--- config.mk ---
export PLATFORM = asap7
export DESIGN_NAME = uart_tx_buffered
export DESIGN_NICKNAME = d
export VERILOG_FILES = /design/src/rtl/uart_defs_pkg.sv /design/src/rtl/uart_sync_fifo.sv /design/src/rtl/uart_tx_buffered.sv
export SDC_FILE = /design/constraint.sdc
export NUM_CORES = 1
export LEC_CHECK = 0
export BUFFER_PORTS_ARGS = -buffer_cell BUFx2_ASAP7_75t_R
export CAP_MARGIN = 20
export CORE_UTILIZATION = 53
export CORNER = WC
export DETAILED_ROUTE_END_ITERATION = 8
export PLACE_DENSITY_LB_ADDON = 0.12
export SYNTH_ARGS = -nofsm -noshare
export SYNTH_HDL_FRONTEND = slang
export SYNTH_HIERARCHICAL = 1
export SYNTH_MINIMUM_KEEP_SIZE = 0
export SYNTH_SLANG_ARGS = --single-unit
--- constraint.sdc ---
# times in ps, capacitances in fF
create_clock -name clock -period 650 [get_ports clock]
set_input_delay 32.5 -clock clock [delete_from_list [all_inputs] [get_ports clock]]
set_output_delay 32.5 -clock clock [all_outputs]
set_load 2 [all_outputs]
--- src/rtl/uart_defs_pkg.sv ---
// Shared UART definitions: FSM state encodings and parameter legality helpers.
// Imported by the transmitter and its FIFO; intended for reuse by a receive path.
package uart_defs;

    typedef enum logic [1:0] {
        IDLE  = 2'd0,
        START = 2'd1,
        DATA  = 2'd2,
        STOP  = 2'd3
    } uart_state_t;

    function automatic bit is_pow2(input int value);
        return (value > 0) && ((value & (value - 1)) == 0);
    endfunction

    function automatic bit params_legal(input int data_w, input int fifo_depth,
                                        input int clks_per_bit, input int stop_bits);
        return (data_w >= 5) && (data_w <= 9) &&
               (fifo_depth >= 2) && is_pow2(fifo_depth) &&
               (clks_per_bit >= 2) &&
               ((stop_bits == 1) || (stop_bits == 2));
    endfunction

endpackage

--- src/rtl/uart_sync_fifo.sv ---
// Synchronous circular FIFO with registered level/full/empty flags.
// Read data is the current head entry; rd_en pops it at the next edge.
module uart_sync_fifo
    import uart_defs::*;
#(
    parameter int DATA_W     = 8,
    parameter int FIFO_DEPTH = 16
) (
    input  logic                          clock,
    input  logic                          reset_n,
    input  logic                          wr_en,
    input  logic [DATA_W-1:0]             wr_data,
    input  logic                          rd_en,
    output logic [DATA_W-1:0]             rd_data,
    output logic [$clog2(FIFO_DEPTH):0]   level,
    output logic                          full,
    output logic                          empty
);

    localparam int AW = $clog2(FIFO_DEPTH);
    localparam int LW = AW + 1;

    if (!is_pow2(FIFO_DEPTH) || FIFO_DEPTH < 2) begin : g_depth_check
        $error("uart_sync_fifo: FIFO_DEPTH must be a power of two and at least 2");
    end

    logic [DATA_W-1:0] mem [FIFO_DEPTH];
    logic [AW-1:0]     wr_ptr;
    logic [AW-1:0]     rd_ptr;
    logic [LW-1:0]     level_d;
    logic              wr_ok;
    logic              rd_ok;

    // Refusal is decided on the registered flags only, so a pop in the same
    // cycle never frees a slot for a write presented while full.
    assign wr_ok   = wr_en && !full;
    assign rd_ok   = rd_en && !empty;
    assign rd_data = mem[rd_ptr];

    always_comb begin
        level_d = level;
        case ({wr_ok, rd_ok})
            2'b10:   level_d = level + LW'(1);
            2'b01:   level_d = level - LW'(1);
            default: level_d = level;
        endcase
    end

    always_ff @(posedge clock) begin
        if (wr_ok) begin
            mem[wr_ptr] <= wr_data;
        end
    end

    always_ff @(posedge clock) begin
        if (!reset_n) begin
            wr_ptr <= '0;
            rd_ptr <= '0;
            level  <= '0;
            full   <= 1'b0;
            empty  <= 1'b1;
        end else begin
            if (wr_ok) begin
                wr_ptr <= wr_ptr + AW'(1);
            end
            if (rd_ok) begin
                rd_ptr <= rd_ptr + AW'(1);
            end
            level <= level_d;
            full  <= (level_d == LW'(FIFO_DEPTH));
            empty <= (level_d == '0);
        end
    end

endmodule

--- src/rtl/uart_tx_buffered.sv ---
// Buffered UART transmitter: queues core writes in a FIFO and serialises them
// LSB first with a start bit and STOP_BITS stop bits; all outputs registered.
//
//   state | meaning
//   IDLE  | line high, waiting for a queued byte
//   START | start bit, line low for one bit period
//   DATA  | shifting out DATA_W payload bits, LSB first
//   STOP  | line high for STOP_BITS bit periods; done on the last cycle
module uart_tx_buffered
    import uart_defs::*;
#(
    parameter int DATA_W       = 8,
    parameter int FIFO_DEPTH   = 16,
    parameter int CLKS_PER_BIT = 16,
    parameter int STOP_BITS    = 1
) (
    input  logic                          clock,
    input  logic                          reset_n,
    input  logic                          wr_en,
    input  logic [DATA_W-1:0]             wr_data,
    output logic                          full,
    output logic                          overflow,
    output logic [$clog2(FIFO_DEPTH):0]   level,
    output logic                          tx,
    output logic                          busy,
    output logic                          done
);

    localparam int STOP_CYC = CLKS_PER_BIT * STOP_BITS;
    localparam int CNT_W    = $clog2(STOP_CYC) + 1;
    localparam int IDX_W    = $clog2(DATA_W);

    localparam logic [CNT_W-1:0] BIT_LAST  = CNT_W'(CLKS_PER_BIT - 1);
    localparam logic [CNT_W-1:0] STOP_LAST = CNT_W'(STOP_CYC - 1);
    localparam logic [IDX_W-1:0] IDX_LAST  = IDX_W'(DATA_W - 1);

    if (!params_legal(DATA_W, FIFO_DEPTH, CLKS_PER_BIT, STOP_BITS)) begin : g_param_check
        $error("uart_tx_buffered: illegal DATA_W/FIFO_DEPTH/CLKS_PER_BIT/STOP_BITS");
    end

    uart_state_t       state_q;
    uart_state_t       state_d;
    logic [CNT_W-1:0]  cnt_q;
    logic [CNT_W-1:0]  cnt_d;
    logic [IDX_W-1:0]  idx_q;
    logic [IDX_W-1:0]  idx_d;
    logic [DATA_W-1:0] shift_q;
    logic [DATA_W-1:0] shift_d;
    logic              pop;
    logic              tx_d;
    logic              busy_d;
    logic              done_d;

    logic [DATA_W-1:0] fifo_rd_data;
    logic              fifo_empty;
    logic              fifo_full;

    uart_sync_fifo #(
        .DATA_W     (DATA_W),
        .FIFO_DEPTH (FIFO_DEPTH)
    ) u_fifo (
        .clock   (clock),
        .reset_n (reset_n),
        .wr_en   (wr_en),
        .wr_data (wr_data),
        .rd_en   (pop),
        .rd_data (fifo_rd_data),
        .level   (level),
        .full    (fifo_full),
        .empty   (fifo_empty)
    );

    assign full = fifo_full;

    always_ff @(posedge clock) begin
        if (!reset_n) begin
            state_q <= IDLE;
            cnt_q   <= '0;
            idx_q   <= '0;
            shift_q <= '0;
        end else begin
            state_q <= state_d;
            cnt_q   <= cnt_d;
            idx_q   <= idx_d;
            shift_q <= shift_d;
        end
    end

    always_comb begin
        state_d = state_q;
        cnt_d   = cnt_q;
        idx_d   = idx_q;
        shift_d = shift_q;
        pop     = 1'b0;
        case (state_q)
            IDLE: begin
                if (!fifo_empty) begin
                    pop     = 1'b1;
                    shift_d = fifo_rd_data;
                    cnt_d   = '0;
                    state_d = START;
                end
            end
            START: begin
                if (cnt_q == BIT_LAST) begin
                    cnt_d   = '0;
                    idx_d   = '0;
                    state_d = DATA;
                end else begin
                    cnt_d = cnt_q + CNT_W'(1);
                end
            end
            DATA: begin
                if (cnt_q == BIT_LAST) begin
                    cnt_d   = '0;
                    shift_d = shift_q >> 1;
                    if (idx_q == IDX_LAST) begin
                        state_d = STOP;
                    end else begin
                        idx_d = idx_q + IDX_W'(1);
                    end
                end else begin
                    cnt_d = cnt_q + CNT_W'(1);
                end
            end
            STOP: begin
                if (cnt_q == STOP_LAST) begin
                    cnt_d = '0;
                    // Chain straight into the next frame so there is no idle gap.
                    if (!fifo_empty) begin
                        pop     = 1'b1;
                        shift_d = fifo_rd_data;
                        state_d = START;
                    end else begin
                        state_d = IDLE;
                    end
                end else begin
                    cnt_d = cnt_q + CNT_W'(1);
                end
            end
            default: state_d = IDLE;
        endcase
    end

    // Outputs are decoded from the next-state values and registered, so they
    // line up with the state they describe.
    always_comb begin
        tx_d   = 1'b1;
        busy_d = (state_d != IDLE);
        done_d = (state_d == STOP) && (cnt_d == STOP_LAST);
        case (state_d)
            START:   tx_d = 1'b0;
            DATA:    tx_d = shift_d[0];
            default: tx_d = 1'b1;
        endcase
    end

    always_ff @(posedge clock) begin
        if (!reset_n) begin
            tx       <= 1'b1;
            busy     <= 1'b0;
            done     <= 1'b0;
            overflow <= 1'b0;
        end else begin
            tx       <= tx_d;
            busy     <= busy_d;
            done     <= done_d;
            overflow <= overflow | (wr_en & fifo_full);
        end
    end

endmodule
==> results of run 1 <==
[worst max-delay path: cells and delay by family, from the launching register on]
kind,cells,cell delay [ps]
and+or+nand+nor,7,328
AOI/OAI and AO/OA,2,85
adders and majority gates,1,51
DFF,1,100
buffers and inverters,1,25
[area by class of cell]
cell class	instances	share of cell area
well taps	112	0.0256
clock buffers	19	0.0304
clock inverters	13	0.0167
repair buffers	50	0.0306
multi-input cells	622	0.477
inverters	96	0.0337
flip-flops and latches	169	0.386
[power breakdown]
group	leakage, nW	internal, W	total, W	switching (W)
clock network	102	0.000108	0.000208	0.000100
logic	989	0.000150	0.000270	0.000119
registers	521	0.000316	0.000348	0.0000314
[metrics by stage]
stage	hold slack, ps	area, um2	cells
after floorplan	35.4	123	967
after global placement	96.3	121	1035
after detailed placement	96.3	121	1035
after CTS	3.10	128	1080
after global routing	2.28	128	1081
final	3.99	128	1081
[sequential cells by signal, indices dropped and copies added, names as in the netlist, named ones only]
register / count
tx: 1
busy: 1
u_fifo/rd_ptr: 4
cnt_q: 5
u_fifo/level: 5
idx_q: 3
shift_q: 8
done: 1
u_fifo/mem: 128
u_fifo/empty: 1
overflow: 1
state_q: 2
u_fifo/full: 1
u_fifo/wr_ptr: 4
[worst min-delay path by stage]
stage | slack (ps) | cells past startpoint | endpoint
2_1_floorplan | 35 | 1 | u_fifo/wr_ptr[3]$_SDFFE_PN0P_
6_report | 4 | 3 | u_fifo/mem[1][6]$_DFFE_PP_
4_1_cts | 3 | 3 | u_fifo/mem[6][3]$_DFFE_PP_
3_5_place_dp | 96 | 2 | u_fifo/mem[10][0]$_DFFE_PP_
5_1_grt | 2 | 3 | u_fifo/mem[1][0]$_DFFE_PP_
3_3_place_gp | 96 | 2 | u_fifo/mem[5][1]$_DFFE_PP_
[kinds of logic (layout without fill, tap and decap cells)]
group                    Yosys count  in the layout
XOR/XNOR                          10             10
flip-flops                       169            169
AO/OA/AOI/OAI                    283            283
AND/OR/NAND/NOR                  328            328
adder cells (fa/ha/maj)            1              1
buffers and inverters            176            178
[what timing repair did]
item	4_1_cts	5_1_grt
gates resized for setup	0	0
endpoints found under the hold margin	136	3
hold buffers	13	1
[layer usage]
metal | GRT usage | wire length (um) | up-vias
M1 | - | - | 3171
M7 | 0 | 0 | -
M5 | 0.0205 | 41 | 0
M6 | 0 | 0 | 0
M4 | 0.0171 | 103 | 39
M3 | 0.180 | 1070 | 270
M2 | 0.222 | 989 | 4412
[layout by cell type (no fill, tap or decap), types with 6 or more instances in the layout]
cell      instances
AND3x1           29
OR3x1            38
OA21x2           80
OAI21x1          17
AND2x2           23
BUFx2            45
OA22x2            6
AO21x1          105
XNOR2x2           7
BUFx10           16
INVx1            93
OA211x2          66
NAND2x1         125
OR2x2            13
DFFHQNx1        167
NOR2x1           75
==> metrics, run 1 <==
clk sinks=169; worst-margin pin slew=245 ps; Rows=56; CP Capture Type=flop; final WL=2210 um; crit path max fanout=7; Max-slew headroom=0.236; starting density of the core=0.536; cell accounting for the most synthesized area=DFFHQNx1; Port Buf Inserts=20; worst-skew pair later-pin latency=131 ps; die span in y=17.3 um; Unique masters post-synth=41; max_cap viols=0; Reg-to-Reg End=u_fifo/full$_SDFF_PN0_; Inserted Diodes=0; Syn Nets=979; status=finished clean; RR Startpoint=cnt_q[2]$_SDFF_PN0_; CTS tree=done; Filler Cells Inserted=1228; crit-path most repeated cell=OR3x1; Post-synth top flop=DFFHQNx1; # setup viols final=0; FF-to-FF setup slack=34 ps; CTS clk-pin slew, worst paths=28 ps; share of cells above drive strength 1=0.315; core area=230 um2; xor and xnor area share after synthesis=0.0130; Worst path slowest cell=DFFHQNx1; GRT Util Overall=0.0902; adder-cell share of the synthesized area=0.00165; fin crit period=616 ps; CP arrival=718 ps; Synth Warn #=33; Highest Clock Rate=1.62 GHz; TritonRoute pass-1 iters=4; post-synthesis sequential area ratio=0.399; final RePlAce weighted congestion=0.541; Util after Layout=0.555; cell count after synthesis=967; post-route clock period utilization=0.947; initial drt markers=179; footprint of the multi-input gates=60.9 um2; Startpoint Class=flop; Hold Path Origin=wr_data[6]; Synth area leaders=DFFHQNx1 40%, NAND2x1 8.9%, AO21x1 7.4%, OA21x2 6.6%, OA211x2 6.2%; top cell type's share of synthesized area=0.399; Die W=17.3 um; Peak VDD IR=0.00181 V; Layout area overhead=3.56%; Compound-Gate Fraction of Synth Area=0.236; worst r2r path cells=11; Die ar.=298 um2; Hold Fails Final Rpt=0; DRC violations left=0; worst clock skew=13.9 ps; Place WS=39.9 ps; worst setup margin=34.4 ps; Post-CTS Setup Bufs=0; Root Driver=BUFx4; Post-DRT Antenna Nets=0; Mapped Area=123 um2; Reg area=49.3 um2; first-pass GRT wire length=3480 um; vias in the first global route=6982; Ports=21; Async S/R FF share, synth=0; CP cell instances=OR4x1 -> OR3x1 -> AOI21x1 -> NAND2x2 -> NOR2x2 -> FAx1 -> INVx1 -> AND3x1 -> OR3x1 -> OA211x2 -> AND4x2; unrepaired setup endpoints after global routing=no; hold crit path type=input pin to flop; Setup crit end=u_fifo/full$_SDFF_PN0_; CTS H-tree depth=4; Avg Inst Size Synth=0.128 um2; HPWL Detailed=1440 um; largest stage delay on the critical path=100 ps; Wirelength per Cell=2.04 um; setup_tns=0 ps; layout net count=968; WS Path Type=flop to flop; gr ovfl total=0; simple-gate area share of the yosys netlist=0.243; cts bufs inserted=17; DR vias=7892; most common cell in the synthesized netlist=DFFHQNx1; Critical Path Start=cnt_q[2]$_SDFF_PN0_; Seq cells post-synth=169; WP data required=753 ps; DR vias/cell=7.30; fin. max-slew vios=0; Leakage=1610 nW; clock buffer depth=2; largest net degree at the start of global routing=56; total power=0.000827 W; Power Density=6470 nW/um2; largest family of logic cells by synthesized area=simple AND/OR/NAND/NOR gates; top post-synthesis cells by count=169 x DFFHQNx1, 125 x NAND2x1, 105 x AO21x1
No activity file was read; power rests on OpenSTA's default activity.
==> inputs of run 2 (changes only) <==
==> constraint.sdc (replaced) <==
# times in ps, capacitances in fF
create_clock -name clock -period 650 [get_ports clock]
set_input_delay 130 -clock clock [delete_from_list [all_inputs] [get_ports clock]]
set_output_delay 130 -clock clock [all_outputs]
set_load 2 [all_outputs]
==> metrics, run 2 (synthesis gave the netlist of run 1 again) <==
Buf/Inv on CP=1; Post-DRT Antenna Nets=0; Hold Fails Final Rpt=0; final cell count without fillers=1067; critical path depth in cells=11; initial drt markers=152; unrepaired setup endpoints after global routing=no; layout net count=954; final RePlAce weighted congestion=0.558; core area=230 um2; Port Buf Inserts=20; vias in the first global route=6757; CTS clk-pin slew, worst paths=26 ps; WS Path Type=flop to flop; largest net degree at the start of global routing=56; CTS tree=done; Inserted Diodes=0; TritonRoute pass-1 iters=4; DR vias/cell=7.27; GRT Util Overall=0.0904; Max-slew headroom=0.227; CP arrival=712 ps; clk sinks=169; Util after Layout=0.554; setup_tns=0 ps; largest registers=u_fifo/mem: 128 flops, shift_q: 8 flops; Largest Register=u_fifo/mem; Leakage=1610 nW; Layout area overhead=3.48%; crit-path most repeated cell=OR3x1; hold-critical path depth=3; fin. max-slew vios=0; DR vias=7756; WP data required=751 ps; Largest delay share family, worst path=simple AND/OR/NAND/NOR gates; # setup viols final=0; WL M4=139 um; clock buffer depth=2; crit path max fanout=7; cts bufs inserted=17; # resized after CTS=0; Highest Clock Rate=1.64 GHz; Wirelength per Cell=2.08 um; final WL=2220 um; post-route clock period utilization=0.939; max reg flops=128; Die ar.=298 um2; dpl cells=1035; M3 wire len=1070 um; Worst path slowest cell=DFFHQNx1; Die W=17.3 um; DRC violations left=0; Root Driver=BUFx4; largest stage delay on the critical path=99 ps; commonest non-fill, non-tap cells in the layout=167 x DFFHQNx1, 125 x NAND2x1, 105 x AO21x1; fin crit period=610 ps; die span in y=17.3 um; worst r2r path cells=11; worst-margin pin slew=247 ps; M2 Wirelength=988 um; CP Capture Type=flop; starting density of the core=0.536; Ports=21; Startpoint Class=flop; worst-skew pair later-pin latency=127 ps; status=finished clean; max_cap viols=0; share of cells above drive strength 1=0.305; hold crit path type=input pin to flop; CP cell instances=OR4x1 -> OR3x1 -> AOI21x1 -> NAND2x2 -> NOR2x2 -> FAx1 -> INVx1 -> AND3x1 -> OR3x1 -> OA211x2 -> AND4x2; Peak VDD IR=0.00208 V; HPWL Detailed=1430 um; Post-CTS Setup Bufs=0; CTS H-tree depth=4; Rows=56; worst clock skew=9.77 ps; Power Density=6680 nW/um2; hold_buf cts=0; first-pass GRT wire length=3460 um; gr ovfl total=0; commonest non-fill, non-tap cell in the layout=DFFHQNx1
==> run 2: changes by cell type in the layout (fill, tap and decap cells not counted) <==
cell / before / now
BUFx24: 1 / 3
BUFx2: 45 / 31
CKINVDCx5p33: 4 / 5
BUFx3: 1 / 2
BUFx10: 16 / 17
INVx5: 5 / 1
BUFx5: 4 / 2
INVx3: 3 / 4
==> run 2: final timing paths <==
kind	endpoint	start	slack, ps
max	u_fifo/full$_SDFF_PN0_	cnt_q[2]$_SDFF_PN0_	40
min	overflow$_SDFF_PN0_	wr_en	67
max reg2reg	u_fifo/full$_SDFF_PN0_	cnt_q[2]$_SDFF_PN0_	40
min reg2reg	u_fifo/mem[10][4]$_DFFE_PP_	u_fifo/mem[10][4]$_DFFE_PP_	97
==> run 2: per-layer routing <==
metal | global-route usage | share of wire | up-vias
M7 | 0 | 0 | -
M6 | 0 | 0 | 0
M5 | 0.0154 | 0.011 | 0
M4 | 0.0250 | 0.063 | 25
M3 | 0.178 | 0.48 | 276
M2 | 0.223 | 0.44 | 4312
M1 | - | - | 3143
==> run 2: area by class of cell <==
cell class              count  area [um2]
repair buffers             36        2.81
well taps                 112        3.27
clock buffers              21        4.88
clock inverters            11        2.11
multi-input cells         622        60.9
inverters                  96        4.30
flip-flops and latches    169        49.3
fillers                  1225         103
==> run 2: worst register-to-register path, stage by stage, from the launching register on <==
cell	delay, ps
DFFHQNx1	99
OR4x1	70
OR3x1	59
AOI21x1	39
NAND2x2	37
NOR2x2	28
FAx1	50
INVx1	25
AND3x1	47
OR3x1	36
OA211x2	46
AND4x2	52
==> run 2: metrics by stage <==
step	hold slack [ps]	total power [W]	setup WS [ps]	instance area [um2]
floorplan	94.5	0.000607	46.3	123
detailed placement	96.9	0.000625	43.7	121
CTS	64.4	0.000855	41.0	128
global route	59.1	0.000878	20.7	128
global placement	96.6	0.000624	50.7	121
finish	66.8	0.000852	39.5	128
==> run 2: power by group <==
| group | total, W | internal, W | switching [W] |
|---|---|---|---|
| clock | 0.000235 | 0.000134 | 0.000101 |
| sequential | 0.000348 | 0.000316 | 0.0000312 |
| combinational | 0.000269 | 0.000149 | 0.000120 |
| total | 0.000852 | 0.000599 | 0.000251 |
==> inputs of run 3 (changes only) <==
--- a/config.mk
+++ b/config.mk
@@ -7,9 +7,11 @@
 export LEC_CHECK = 0
 export BUFFER_PORTS_ARGS = -buffer_cell BUFx2_ASAP7_75t_R
 export CAP_MARGIN = 20
+export CORE_MARGIN = 3
 export CORE_UTILIZATION = 53
 export CORNER = WC
 export DETAILED_ROUTE_END_ITERATION = 8
+export MAX_ROUTING_LAYER = M5
 export PLACE_DENSITY_LB_ADDON = 0.12
 export SYNTH_ARGS = -nofsm -noshare
 export SYNTH_HDL_FRONTEND = slang
==> metrics, run 3 (synthesis gave the netlist of run 1 again) <==
first-pass GRT wire length=3650 um; Inserted Diodes=0; Largest Register=u_fifo/mem; largest registers=u_fifo/mem: 128 flops, shift_q: 8 flops; vias in the first global route=7186; Util after Layout=0.563; CTS H-tree depth=4; largest net degree at the start of global routing=56; CP cell instances=OR4x1 -> OR3x1 -> AOI21x1 -> NAND2x2 -> NOR2x2 -> FAx1 -> INVx1 -> AND3x1 -> OR3x1 -> OA211x2 -> AND4x2; worst-margin pin slew=244 ps; Worst path slowest cell=DFFHQNx1; clk sinks=169; worst r2r path cells=11; share of cells above drive strength 1=0.303; Startpoint Class=flop; Post-CTS Setup Bufs=0; Leakage=1630 nW; Power Density=6950 nW/um2; largest stage delay on the critical path=101 ps; fin. max-slew vios=0; CP Capture Type=flop; Peak VDD IR=0.00285 V; final RePlAce weighted congestion=0.595; # resized after CTS=0; TritonRoute pass-1 iters=4; final WL=2320 um; hold_buf cts=0; Combinational Power Share=0.309; Root Driver=BUFx4; HPWL Detailed=1570 um; Highest Clock Rate=1.61 GHz; Hold Path Origin=wr_en; CTS clk-pin slew, worst paths=25 ps; gr ovfl total=0; Hold Crit Endpoint=overflow$_SDFF_PN0_; FF-to-FF setup slack=30 ps; Ports=21; Port Buf Inserts=20; commonest non-fill, non-tap cell in the layout=DFFHQNx1; hold-critical path depth=3; Max-slew headroom=0.239; worst clock skew=8.54 ps; DRC violations left=0; DR vias=7753; sequential group share of total power=0.395; Rows=55; RR Startpoint=cnt_q[2]$_SDFF_PN0_; M3 wire len=1090 um; starting density of the core=0.546; CP arrival=719 ps; Layout area overhead=3.24%; M2 Wirelength=1030 um; initial drt markers=256; cts bufs inserted=17; Switching Share=0.279; layout net count=952; WS Path Type=flop to flop; status=finished clean; Clock power frac=0.297; crit-path most repeated cell=OR3x1; Sw Pwr=0.000247 W; Hold Fails Final Rpt=0; final cell count without fillers=1063; Reg-to-Reg End=u_fifo/full$_SDFF_PN0_; max_cap viols=0; crit path max fanout=7; # setup viols final=0; clock buffer depth=2; CTS tree=done; WP data required=749 ps; hold crit path type=input pin to flop; GRT Util Overall=0.0791; Internal Power=0.000636 W; WL M4=164 um; Post-DRT Antenna Nets=0; commonest non-fill, non-tap cells in the layout=167 x DFFHQNx1, 125 x NAND2x1, 105 x AO21x1; Wirelength per Cell=2.18 um; Die ar.=452 um2; die span in y=21.3 um; setup_tns=0 ps; worst-skew pair later-pin latency=124 ps; core area=226 um2; post-route clock period utilization=0.954; max reg flops=128; Die W=21.3 um; dpl cells=1031; DR vias/cell=7.29; unrepaired setup endpoints after global routing=no; fin crit period=620 ps
==> run 3: changes by cell type in the layout (fill, tap and decap cells not counted), sizes merged <==
cell     before  now
BUF          57   63
INV         102   99
CKINVDC       5    0
==> run 3: worst max-delay path by stage <==
| stage | to | startpoint | depth (start not counted) | slack, ps |
|---|---|---|---|---|
| after floorplan | u_fifo/full$_SDFF_PN0_ | cnt_q[0]$_SDFF_PN0_ | 12 | 46 |
| after global placement | u_fifo/full$_SDFF_PN0_ | cnt_q[2]$_SDFF_PN0_ | 11 | 45 |
| after detailed placement | u_fifo/full$_SDFF_PN0_ | cnt_q[2]$_SDFF_PN0_ | 11 | 34 |
| after CTS | u_fifo/full$_SDFF_PN0_ | cnt_q[2]$_SDFF_PN0_ | 11 | 31 |
| after global routing | u_fifo/full$_SDFF_PN0_ | cnt_q[2]$_SDFF_PN0_ | 11 | 15 |
| final | u_fifo/full$_SDFF_PN0_ | cnt_q[2]$_SDFF_PN0_ | 11 | 30 |
==> run 3: power groups by stage <==
| stage | combinational, W | sequential, W | clock [W] |
|---|---|---|---|
| finish | 0.000273 | 0.000349 | 0.000262 |
| CTS | 0.000273 | 0.000350 | 0.000265 |
| floorplan | 0.000254 | 0.000352 | 0 |
| detailed placement | 0.000272 | 0.000358 | 0 |
| global route | 0.000287 | 0.000352 | 0.000272 |
| global placement | 0.000269 | 0.000357 | 0 |
==> run 3: layout make-up <==
| class | count | area (um2) |
|---|---|---|
| clock inverters | 3 | 0.277 |
| flip-flops and latches | 169 | 49.3 |
| well taps | 110 | 3.21 |
| multi-input cells | 622 | 60.9 |
| inverters | 96 | 4.30 |
| clock buffers | 29 | 6.60 |
| fillers | 1189 | 98.8 |
| repair buffers | 34 | 2.70 |
==> run 3: routing by layer <==
| layer | track usage | share of wire | up-vias |
|---|---|---|---|
| M1 | - | - | 3139 |
| M2 | 0.148 | 0.44 | 4250 |
| M3 | 0.117 | 0.47 | 325 |
| M4 | 0.0174 | 0.071 | 39 |
| M5 | 0.0129 | 0.016 | 0 |
| M6 | - | 0 | 0 |
| M7 | - | 0 | - |
==> run 3: stage by stage <==
stage | hold WS (ps) | setup slack, ps | instance area (um2) | total power, W
3_5_place_dp | 96.8 | 33.9 | 120 | 0.000630
6_report | 71.5 | 30.1 | 127 | 0.000885
4_1_cts | 64.7 | 31.1 | 127 | 0.000888
3_3_place_gp | 96.6 | 45.0 | 120 | 0.000626
5_1_grt | 63.3 | 15.3 | 127 | 0.000911
2_1_floorplan | 94.5 | 46.3 | 123 | 0.000607
==> run 3: critical path, delay by kind of cell, from the launching register on <==
family,cells,cell delay (ps)
flip-flops,1,101
adder cells (fa/ha/maj),1,50
buffers and inverters,1,27
AO/OA/AOI/OAI,2,87
AND/OR/NAND/NOR,7,329
